[config.mk]
export PLATFORM = ihp-sg13g2
export DESIGN_NAME = mfe_lcd_hd44780_controller
export DESIGN_NICKNAME = d
export VERILOG_FILES = /design/src/rtl/mfe_lcd_hd44780_controller.sv
export SDC_FILE = /design/constraint.sdc
export NUM_CORES = 1
export LEC_CHECK = 0
export ABC_AREA = 1
export ABC_CLOCK_PERIOD_IN_PS = 1800
export BUFFER_PORTS_ARGS = -buffer_cell sg13g2_buf_2
export CAP_MARGIN = 20
export CORE_MARGIN = 17
export CORE_UTILIZATION = 40
export CTS_CLUSTER_SIZE = 5
export DETAILED_ROUTE_END_ITERATION = 12
export GPL_TIMING_DRIVEN = 0
export HOLD_SLACK_MARGIN = 0.15
export PLACE_DENSITY = 0.66
export SLEW_MARGIN = 10
export SYNTH_ARGS = -nofsm -noshare
export SYNTH_HDL_FRONTEND = slang
export SYNTH_SLANG_ARGS = --single-unit
[constraint.sdc]
create_clock -name clk -period 1.8 [get_ports clk]
set_clock_uncertainty 0.2 [all_clocks]
set_input_delay 0 -clock clk [delete_from_list [all_inputs] [get_ports clk]]
set_output_delay 0 -clock clk [all_outputs]
set_load 0.02 [all_outputs]
[src/rtl/mfe_lcd_hd44780_controller.sv]
// ---------------------------------------------------------------------------
// mfe_lcd_hd44780_controller
//
// HD44780-class character-LCD bus controller. Takes one command/data byte per
// vld/ready handshake and sequences RS/RW/EN/data with programmable address
// setup, enable pulse width, inter-nibble gap and execution wait. Supports an
// 8-bit or 4-bit LCD bus; in 4-bit mode a byte goes out high nibble first, or
// as a single high nibble when nib is set (used during 4-bit init).
//
// Optional feature (macro MFE_LCD_BUSY_FLAG_EN): the fixed execution wait is
// replaced by busy-flag polling, with T_LW+1 cycles as the poll timeout.
// Without the macro, lcd_rw is tied 0, lcd_data_oe tied 1 and lcd_data_i is
// unused.
//
// Parameters:
//   BUS_WIDTH  LCD data bus width, 8 or 4
//   T_AS       address setup cycles minus 1
//   T_PW       EN high cycles minus 1
//   T_NG       EN-low gap between nibbles minus 1 (4-bit only)
//   T_SW       short execution wait minus 1
//   T_LW       long execution wait minus 1; also busy-poll timeout
//   T_WIDTH    timer width
//
// Ports:
//   clk, rst_n          clock, asynchronous active-low reset
//   cmd, dat, nib, lwt  request fields, latched on vld && ready
//   vld, ready          request handshake; ready is high only in IDLE
//   lcd_rs, lcd_rw      register select, read/write select
//   lcd_en              registered enable strobe
//   lcd_data_o/_i/_oe   data pins out, data pins in, output enable
// ---------------------------------------------------------------------------
module mfe_lcd_hd44780_controller #(
   parameter int BUS_WIDTH = 8,
   parameter int T_AS      = 6,
   parameter int T_PW      = 24,
   parameter int T_NG      = 24,
   parameter int T_SW      = 5000,
   parameter int T_LW      = 180000,
   parameter int T_WIDTH   = 18
) (
   input  logic                 clk,
   input  logic                 rst_n,
   input  logic                 cmd,
   input  logic [7:0]           dat,
   input  logic                 nib,
   input  logic                 lwt,
   input  logic                 vld,
   output logic                 ready,
   output logic                 lcd_rs,
   output logic                 lcd_rw,
   output logic                 lcd_en,
   output logic [BUS_WIDTH-1:0] lcd_data_o,
   input  logic [BUS_WIDTH-1:0] lcd_data_i,
   output logic                 lcd_data_oe
);

   localparam bit FOUR_BIT = (BUS_WIDTH == 4);

   localparam logic [T_WIDTH-1:0] LIM_AS = T_WIDTH'(T_AS);
   localparam logic [T_WIDTH-1:0] LIM_PW = T_WIDTH'(T_PW);
   localparam logic [T_WIDTH-1:0] LIM_NG = T_WIDTH'(T_NG);
   localparam logic [T_WIDTH-1:0] LIM_SW = T_WIDTH'(T_SW);
   localparam logic [T_WIDTH-1:0] LIM_LW = T_WIDTH'(T_LW);

   typedef enum logic [2:0] {
      IDLE,
      SETUP,
      PULSE,
      GAP,
      WAIT,
      BF_SETUP,
      BF_PULSE,
      BF_GAP
   } state_t;

   state_t               state_q, state_d;
   logic [T_WIDTH-1:0]   timer_q, timer_d;
   logic                 cmd_q, cmd_d;
   logic [7:0]           dat_q, dat_d;
   logic                 nib_q, nib_d;
   logic                 lwt_q, lwt_d;
   logic                 phase_q, phase_d;
   logic                 lcd_en_q, lcd_en_d;
   logic [T_WIDTH-1:0]   wait_lim;

`ifdef MFE_LCD_BUSY_FLAG_EN
   logic                 busy_q, busy_d;
   logic [T_WIDTH-1:0]   poll_q, poll_d;
   logic                 polling;
   logic                 busy_now;
   logic                 unused_lwt;

   assign polling    = (state_q == BF_SETUP) || (state_q == BF_PULSE) ||
                       (state_q == BF_GAP);
   // 8-bit polls decide on the live pin; 4-bit polls use the flag captured
   // during the first (high-nibble) read pulse.
   assign busy_now   = FOUR_BIT ? busy_q : lcd_data_i[BUS_WIDTH-1];
   assign unused_lwt = lwt_q;
`else
   logic                 unused_data_i;
   assign unused_data_i = ^lcd_data_i;
`endif

   assign wait_lim = lwt_q ? LIM_LW : LIM_SW;

   // Next-state, request latching and timer control.
   always_comb begin
      state_d  = state_q;
      cmd_d    = cmd_q;
      dat_d    = dat_q;
      nib_d    = nib_q;
      lwt_d    = lwt_q;
      phase_d  = phase_q;
`ifdef MFE_LCD_BUSY_FLAG_EN
      busy_d   = busy_q;
      poll_d   = polling ? (poll_q + T_WIDTH'(1)) : '0;
`endif

      case (state_q)
         IDLE: begin
            if (vld) begin
               state_d = SETUP;
               cmd_d   = cmd;
               dat_d   = dat;
               nib_d   = nib;
               lwt_d   = lwt;
               phase_d = 1'b0;
            end
         end
         SETUP: begin
            if (timer_q == LIM_AS) begin
               state_d = PULSE;
            end
         end
         PULSE: begin
            if (timer_q == LIM_PW) begin
               if (FOUR_BIT && !phase_q && !nib_q) begin
                  state_d = GAP;
               end else begin
`ifdef MFE_LCD_BUSY_FLAG_EN
                  state_d = BF_SETUP;
                  phase_d = 1'b0;
`else
                  state_d = WAIT;
`endif
               end
            end
         end
         GAP: begin
            // The nibble select flips only here, once EN has fallen, so the
            // high nibble stays on the pins for the whole registered pulse.
            if (timer_q == LIM_NG) begin
               state_d = SETUP;
               phase_d = 1'b1;
            end
         end
         WAIT: begin
            if (timer_q == wait_lim) begin
               state_d = IDLE;
            end
         end
`ifdef MFE_LCD_BUSY_FLAG_EN
         BF_SETUP: begin
            if (timer_q == LIM_AS) begin
               state_d = BF_PULSE;
            end
         end
         BF_PULSE: begin
            if (timer_q == LIM_PW) begin
               if (FOUR_BIT && !phase_q) begin
                  state_d = BF_GAP;
                  busy_d  = lcd_data_i[BUS_WIDTH-1];
               end else begin
                  state_d = busy_now ? BF_SETUP : IDLE;
                  phase_d = 1'b0;
               end
            end
         end
         BF_GAP: begin
            if (timer_q == LIM_NG) begin
               state_d = BF_PULSE;
               phase_d = 1'b1;
            end
         end
`endif
         default: begin
            state_d = IDLE;
         end
      endcase

`ifdef MFE_LCD_BUSY_FLAG_EN
      // A stuck busy flag must not hang the sequencer.
      if (polling && (poll_q == LIM_LW)) begin
         state_d = IDLE;
         phase_d = 1'b0;
      end
`endif

      if ((state_q == IDLE) || (state_d != state_q)) begin
         timer_d = '0;
      end else begin
         timer_d = timer_q + T_WIDTH'(1);
      end

      // EN follows the state one cycle late, giving a glitch-free pin.
      lcd_en_d = (state_q == PULSE) || (state_q == BF_PULSE);
   end

   // State and datapath registers.
   always_ff @(posedge clk or negedge rst_n) begin
      if (!rst_n) begin
         state_q  <= IDLE;
         timer_q  <= '0;
         cmd_q    <= 1'b1;
         dat_q    <= '0;
         nib_q    <= 1'b0;
         lwt_q    <= 1'b0;
         phase_q  <= 1'b0;
         lcd_en_q <= 1'b0;
      end else begin
         state_q  <= state_d;
         timer_q  <= timer_d;
         cmd_q    <= cmd_d;
         dat_q    <= dat_d;
         nib_q    <= nib_d;
         lwt_q    <= lwt_d;
         phase_q  <= phase_d;
         lcd_en_q <= lcd_en_d;
      end
   end

`ifdef MFE_LCD_BUSY_FLAG_EN
   // Busy-poll bookkeeping.
   always_ff @(posedge clk or negedge rst_n) begin
      if (!rst_n) begin
         busy_q <= 1'b0;
         poll_q <= '0;
      end else begin
         busy_q <= busy_d;
         poll_q <= poll_d;
      end
   end

   assign lcd_rs      = polling ? 1'b0 : ~cmd_q;
   assign lcd_rw      = polling;
   assign lcd_data_oe = ~polling;
`else
   assign lcd_rs      = ~cmd_q;
   assign lcd_rw      = 1'b0;
   assign lcd_data_oe = 1'b1;
`endif

   assign ready  = (state_q == IDLE);
   assign lcd_en = lcd_en_q;

   generate
      if (BUS_WIDTH == 8) begin : g_bus8
         assign lcd_data_o = dat_q;
      end else begin : g_bus4
         assign lcd_data_o = phase_q ? dat_q[3:0] : dat_q[7:4];
      end
   endgenerate

endmodule
==> flow_summary_export.csv, run 1 <==
group,metric,value,unit
routing,metal3_wirelength,2120,um
die,die_area,13600,um^2
die,placeableCoreArea,6520,um^2
routing,detail_route.drc_violations,0,
pwr,total_leakage_power,195,nW
synthesis,synth_comb_area_leader,"simple AND/OR/NAND/NOR gates",
global_routing,grt_start_max_net_pins,9,
critical_path,criticalPathCategory,"reg2reg",
die,die_width,117,um
timing,setup-violations-final,0,
critical_path,start_kind,"register",
synthesis,synth.area.top_cells,"dfrbpq_1, nor2_1, nor3_1",
global_routing,global_route.usage.metal2,19.6,%
status,outcome,"finished, final reports clean",
global_routing,grt.busiest_layer,"Metal2",
die,die_y,117,um
synthesis,synth_compound_area_share,1.98,%
timing,grt_setup_unrepaired,"true",
global_routing,first_global_vias,1469,
pwr,p_seq_share,70.3,%
timing,report.final.slew_viol_count,0,
cts,cts_made_buffers,9,
routing,vias,1496,
cts,later_pin_clock_latency_in_the_skew_report,0.22,ns
critical_path,setup.worst_path.end_class,"register",
layout,areaGrowthSynthToFinish,41.7,%
pwr,power_internal,1.16,mW
global_routing,grt-ovfl-total,0,
routing,drt_pre_antenna_iters,4,
synthesis,synth_xor_xnor_area_share,0,%
critical_path,cp_data_arrival_time,1.64,ns
cts,clock_tree.htree_level_count,3,
placed_design,dpl.cell_count,195,
timing,final.setup.tns,0,ns
synthesis,yosys-top-cells-count,"dfrbpq_1, nor2_1, nor3_1, inv_1, nand2_1",
synthesis,post-synth-top-count-cell,"dfrbpq_1",
global_routing,grt_first_pass_wirelength,9670,um
timing,tightest_hold_margin,0.151,ns
synthesis,synthesis.area_per_instance,16.6,um^2
timing,max_freq,576,MHz
routing,avgRoutedWirePerCell,23.8,um
global_routing,globalRouteTotalUtil,6.51,%
synthesis,proportion_of_synthesized_area_in_mux_cells,5.29,%
routing,average_vias_per_placed_instance,5.89,
layout,layout.nets,278,
critical_path,rr_worst_depth,10,
placed_design,hpwlAfterDp,3630,um
cts,path_clk_slew,0.04,ns
synthesis,synth-simple-area-share,29.9,%
timing,post-route-period-util,96.5,%
job,max_cap_viol_count,0,
die,ios,35,
cts,cts_max_path_buffers,2,
synthesis,register_area_share_after_synthesis,57.1,%
timing,max_slew.worst_pin.slew,0.235,ns
die,floorplan.tapcells,0,
placed_design,place.gp.congestion,0.463,
timing,final_critical_period,1.74,ns
pwr,vdd_ir_drop_max,0.00422,V
global_routing,metal3_usage,7.85,%
layout,antennaDiodeCount,0,
layout,finalNonFillerCells,254,
worst_hold_path,min-delay-path-class,"reg2reg",
placed_design,port_buffers,23,
timing,slew_headroom,90.6,%
layout,final_layout_size_suffix_gt1_share,21.3,%
timing,timing.final.hold_violations,0,
routing,remaining_antenna_violation_count,0,
pwr,power.net_switching,0.187,mW
synthesis,synth_area_leader,"dfrbpq_1",
routing,metal4_wirelength,311,um
synthesis,nets_in_the_synthesized_netlist,187,
synthesis,synth.distinct_cells,22,
pwr,swShare,13.8,%
pwr,p_per_area,347,nW/um^2
global_routing,grt_antenna_before_repair,0,
synthesis,postSynthCellCount,165,
synthesis,yosys_reg_bits,32,
pwr,clkPwrFrac,26.0,%
die,floorplan.initialDensity,42.1,%
critical_path,crit_required,1.70,ns
synthesis,netlist_area,2740,um^2
synthesis,yosysTopAreaCellShare,57.1,%
pwr,power_frac_comb,3.6,%
routing,dr.first_iter.drc_count,160,
cts,cts_sinks,32,
global_routing,groute.layer.metal4.usage,0.209,%
synthesis,synth_flop_cell,"dfrbpq_1",
die,rows,21,
routing,detail_route.wirelength.metal2,3620,um
synthesis,synth-warning-count,1,
routing,routed_wl,6060,um
cts,cts_root_buffer,"buf_4",
timing,drv_fanout,0,
worst_hold_path,holdPathStages,2,
cts,tritoncts,"built",
critical_path,timing.critical_path.fanout_max,3,
per-layer routing:
metal / part of all wire [%] / vias up
Metal4: 5.1 / 0
Metal5: 0 / -
Metal3: 35 / 56
Metal2: 60 / 682
Metal1: - / 758
flip-flops by register name, summed over array words and instances (netlist names):
register / count
cmd_q: 1
lwt_q: 1
lcd_data_o: 8
lcd_en: 1
state_q: 3
timer_q: 18
placed cells by master, fill, tap and decap left out:
master,netlist,routed
tiehi,1,1
nand2_2,1,2
inv_1,18,15
dfrbpq_1,32,27
mux2_1,8,8
buf_4,0,10
nand3_1,7,7
a21oi_1,3,3
nand2_1,15,14
buf_1,4,21
nor2b_2,1,1
nor4_2,0,2
nor2_1,28,27
and2_1,1,1
nand2b_1,2,2
nor3_2,3,3
nor4_1,4,2
tielo,1,1
nor2b_1,3,3
nor2_2,0,1
o21ai_1,3,3
dlygate4sd3_1,0,37
inv_2,2,5
buf_2,0,25
nor3_1,19,19
nand4_1,7,7
nand3b_1,2,2
dfrbpq_2,0,5
logic make-up (layout without fill, tap and decap cells):
logic type,after synthesis,count (layout)
other,2,2
flip-flops,32,32
buffers and inverters,24,113
AO/OA/AOI/OAI,6,6
AND/OR/NAND/NOR,93,93
multiplexers,8,8
power groups by stage:
stage          logic [mW]  registers [mW]  clock network, mW
3_3_place_gp       0.0190           0.959                  0
5_1_grt            0.0528           0.948              0.393
6_report           0.0490           0.949              0.352
2_1_floorplan     0.00248           0.959                  0
4_1_cts            0.0477           0.948              0.355
3_5_place_dp       0.0228           0.959                  0
metrics by stage:
step                      cell area [um^2]  worst slack [ns]  util (%)  power (mW)
after floorplan                       2740             0.199         -       0.962
after global placement                2950           -0.0303      45.3       0.978
after detailed placement              3000           -0.0515      46.1       0.981
after CTS                             3770            0.0228      57.9        1.35
after global routing                  3890           -0.0600      59.6        1.39
final                                 3890            0.0626      59.6        1.35
what timing repair did:
| action | 4_1_cts | 5_1_grt |
|---|---|---|
| hold buffers | 37 | 0 |
| resized for setup | 1 | 15 |
| setup buffers | 3 | 10 |
| endpoints found under the setup margin | 10 | 17 |
| cloned | 0 | 0 |
| pin swaps | 2 | 10 |
| hold endpoints to repair | 21 | 0 |
critical path: stages (launching register included):
cell      delay [ns]
dfrbpq_2        0.20
nand2_2         0.07
nor3_2          0.12
nand4_1         0.16
nor3_2          0.16
nand4_1         0.20
buf_1           0.12
buf_1           0.08
nor4_2          0.15
o21ai_1         0.09
nor2b_1         0.05
area by class of cell:
cell class,instances,area [um^2]
tie,2,14.5
sequential,32,1580
inverter,20,118
fill,335,2630
multi-input combinational,107,1050
clock buffer,9,131
timing repair buffer,80,967
buffer,4,30.8
path summary, 6_finish.rpt:
| kind | slack, ns | from | to |
|---|---|---|---|
| worst max register to register | 0.06 | timer_q[1] | timer_q[16] |
| max in group asynchronous | 0.58 | rst_n | lcd_data_o[6] |
| worst min-delay path | 0.15 | timer_q[2] | timer_q[2] |
| worst min register to register | 0.15 | timer_q[2] | timer_q[2] |
| worst max-delay path | 0.06 | timer_q[1] | timer_q[16] |
| min in group asynchronous | 0.25 | rst_n | timer_q[16] |
No activity file was read; power rests on OpenSTA's default activity.
==> run 2: changes to the inputs <==
--- a/config.mk
+++ b/config.mk
@@ -9,6 +9,7 @@
 export ABC_CLOCK_PERIOD_IN_PS = 1800
 export BUFFER_PORTS_ARGS = -buffer_cell sg13g2_buf_2
 export CAP_MARGIN = 20
+export CORE_ASPECT_RATIO = 0.9
 export CORE_MARGIN = 17
 export CORE_UTILIZATION = 40
 export CTS_CLUSTER_SIZE = 5
@@ -16,6 +17,7 @@
 export GPL_TIMING_DRIVEN = 0
 export HOLD_SLACK_MARGIN = 0.15
 export PLACE_DENSITY = 0.66
+export REMOVE_ABC_BUFFERS = 1
 export SLEW_MARGIN = 10
 export SYNTH_ARGS = -nofsm -noshare
 export SYNTH_HDL_FRONTEND = slang
==> flow_summary_export.csv, run 2 (synthesis results as in run 1) <==
group,metric,value,unit
global_routing,grt_antenna_before_repair,0,
routing,remaining_antenna_violation_count,0,
placed_design,hpwlAfterDp,3480,um
cts,clock_tree.htree_level_count,3,
timing,report.final.slew_viol_count,0,
status,outcome,"complete, but fails checks",
cts,path_clk_slew,0.04,ns
routing,metal3_wirelength,2120,um
critical_path,criticalPathCategory,"reg2reg",
layout,antennaDiodeCount,0,
die,ios,35,
layout,largest_reg_flops,18,
cts,cts_sinks,32,
die,die_area,13700,um^2
cts,later_pin_clock_latency_in_the_skew_report,0.21,ns
job,max_cap_viol_count,0,
worst_hold_path,min-delay-path-class,"reg2reg",
timing,slew_headroom,90.3,%
routing,average_vias_per_placed_instance,5.92,
timing,max_freq,555,MHz
critical_path,crit_required,1.70,ns
routing,metal4_wirelength,480,um
status,failing_checks,"negative setup slack",
timing,tightest_hold_margin,0.151,ns
routing,dr.first_iter.drc_count,103,
cts,tritoncts,"built",
die,die_y,113,um
layout,finalNonFillerCells,260,
timing,post-route-period-util,100,%
pwr,total_leakage_power,195,nW
layout,most_common_cell_after_layout_fill_and_taps_aside,"dlygate4sd3_1",
pwr,power,1.34,mW
layout,max_flop_register,"timer_q",
placed_design,dpl.cell_count,193,
critical_path,timing.critical_path.fanout_max,4,
critical_path,cp_data_arrival_time,1.70,ns
cts,cts_root_buffer,"buf_4",
timing,final_critical_period,1.80,ns
timing,setup-violations-final,1,
die,floorplan.initialDensity,41.8,%
die,rows,20,
layout,layout.cells.most_common_list,"dlygate4sd3_1, dfrbpq_1, nor2_1, buf_2, buf_1",
placed_design,pre_cts_slack,-0.0505,ns
routing,routed_wl,6080,um
cts,cts_made_buffers,9,
layout,areaGrowthSynthToFinish,44.3,%
routing,max_layer_used,"Metal5",
layout,layout.nets,284,
pwr,p_per_area,339,nW/um^2
die,placeableCoreArea,6570,um^2
routing,detail_route.drc_violations,0,
layout,final_layout_size_suffix_gt1_share,18.5,%
placed_design,place.gp.congestion,0.454,
timing,max_slew.worst_pin.slew,0.242,ns
die,die_width,121,um
global_routing,globalRouteTotalUtil,6.36,%
routing,avgRoutedWirePerCell,23.4,um
timing,drv_fanout,0,
routing,vias,1539,
timing,fin_ws,-0.00295,ns
pwr,vdd_ir_drop_max,0.00423,V
timing,timing.final.hold_violations,0,
die,floorplan.tapcells,0,
global_routing,first_global_vias,1493,
critical_path,setup.worst_path.end_class,"register",
placed_design,port_buffers,23,
cts,cts_max_path_buffers,2,
routing,drt_pre_antenna_iters,4,
global_routing,grt_start_max_net_pins,9,
global_routing,grt_first_pass_wirelength,9500,um
global_routing,grt-ovfl-total,0,
critical_path,start_kind,"register",
routing,detail_route.wirelength.metal2,3410,um
==> run 2: path summary, 6_finish.rpt <==
kind | endpoint | slack (ns) | cells past startpoint | from
setup reg to reg | timer_q[17] | -0.003 | 11 | timer_q[2]
max in group asynchronous | lcd_data_o[4] | 0.59 | 5 | rst_n
hold / removal | timer_q[12] | 0.15 | 2 | timer_q[12]
setup / recovery | timer_q[17] | -0.003 | 11 | timer_q[2]
hold reg to reg | timer_q[12] | 0.15 | 2 | timer_q[12]
min in group asynchronous | lwt_q | 0.23 | 3 | rst_n
==> run 2: critical path, stage by stage (launching register included) <==
cell      delay (ns)
dfrbpq_1        0.23
inv_2           0.06
nor3_2          0.10
nand4_1         0.13
buf_2           0.12
nor3_2          0.12
nand4_1         0.24
nor3_2          0.20
buf_1           0.11
nand4_1         0.08
nand2_1         0.06
nor2b_2         0.03
==> run 2: routing by layer <==
metal / vias up / track usage (%)
Metal1: 769 / -
Metal2: 689 / 17.5
Metal3: 76 / 8.49
Metal4: 5 / 0.518
Metal5: - / 0
==> run 2: final cells by class <==
class / count / area, um^2
fill: 329 / 2610
inverter: 20 / 112
sequential: 32 / 1570
tie: 2 / 14.5
clock buffer: 9 / 131
multi-input combinational: 107 / 1030
timing repair buffer: 90 / 1090
==> run 2: timing repair <==
| action | in CTS | in global routing |
|---|---|---|
| endpoints found under the setup margin | 10 | 12 |
| setup buffers | 1 | 15 |
| resized for setup | 1 | 9 |
| pin swaps | 1 | 8 |
| gates cloned | 0 | 0 |
| hold endpoints to repair | 22 | 0 |
| hold buffers | 42 | 0 |
==> run 2: where the power goes <==
part	switching, mW	total (mW)	internal [mW]
logic	0.0181	0.0518	0.0336
clock network	0.158	0.341	0.182
registers	0	0.950	0.950
total	0.176	1.34	1.17
==> run 2: per-stage QoR <==
| step | setup TNS, ns | utilization (%) | area [um^2] |
|---|---|---|---|
| after CTS | 0 | 58.2 | 3820 |
| final | -0.00295 | 60.3 | 3960 |
| after global placement | -0.0340 | 44.5 | 2920 |
| after floorplan | 0 | - | 2710 |
| after detailed placement | -0.202 | 45.5 | 2990 |
| after global routing | -0.295 | 60.3 | 3960 |
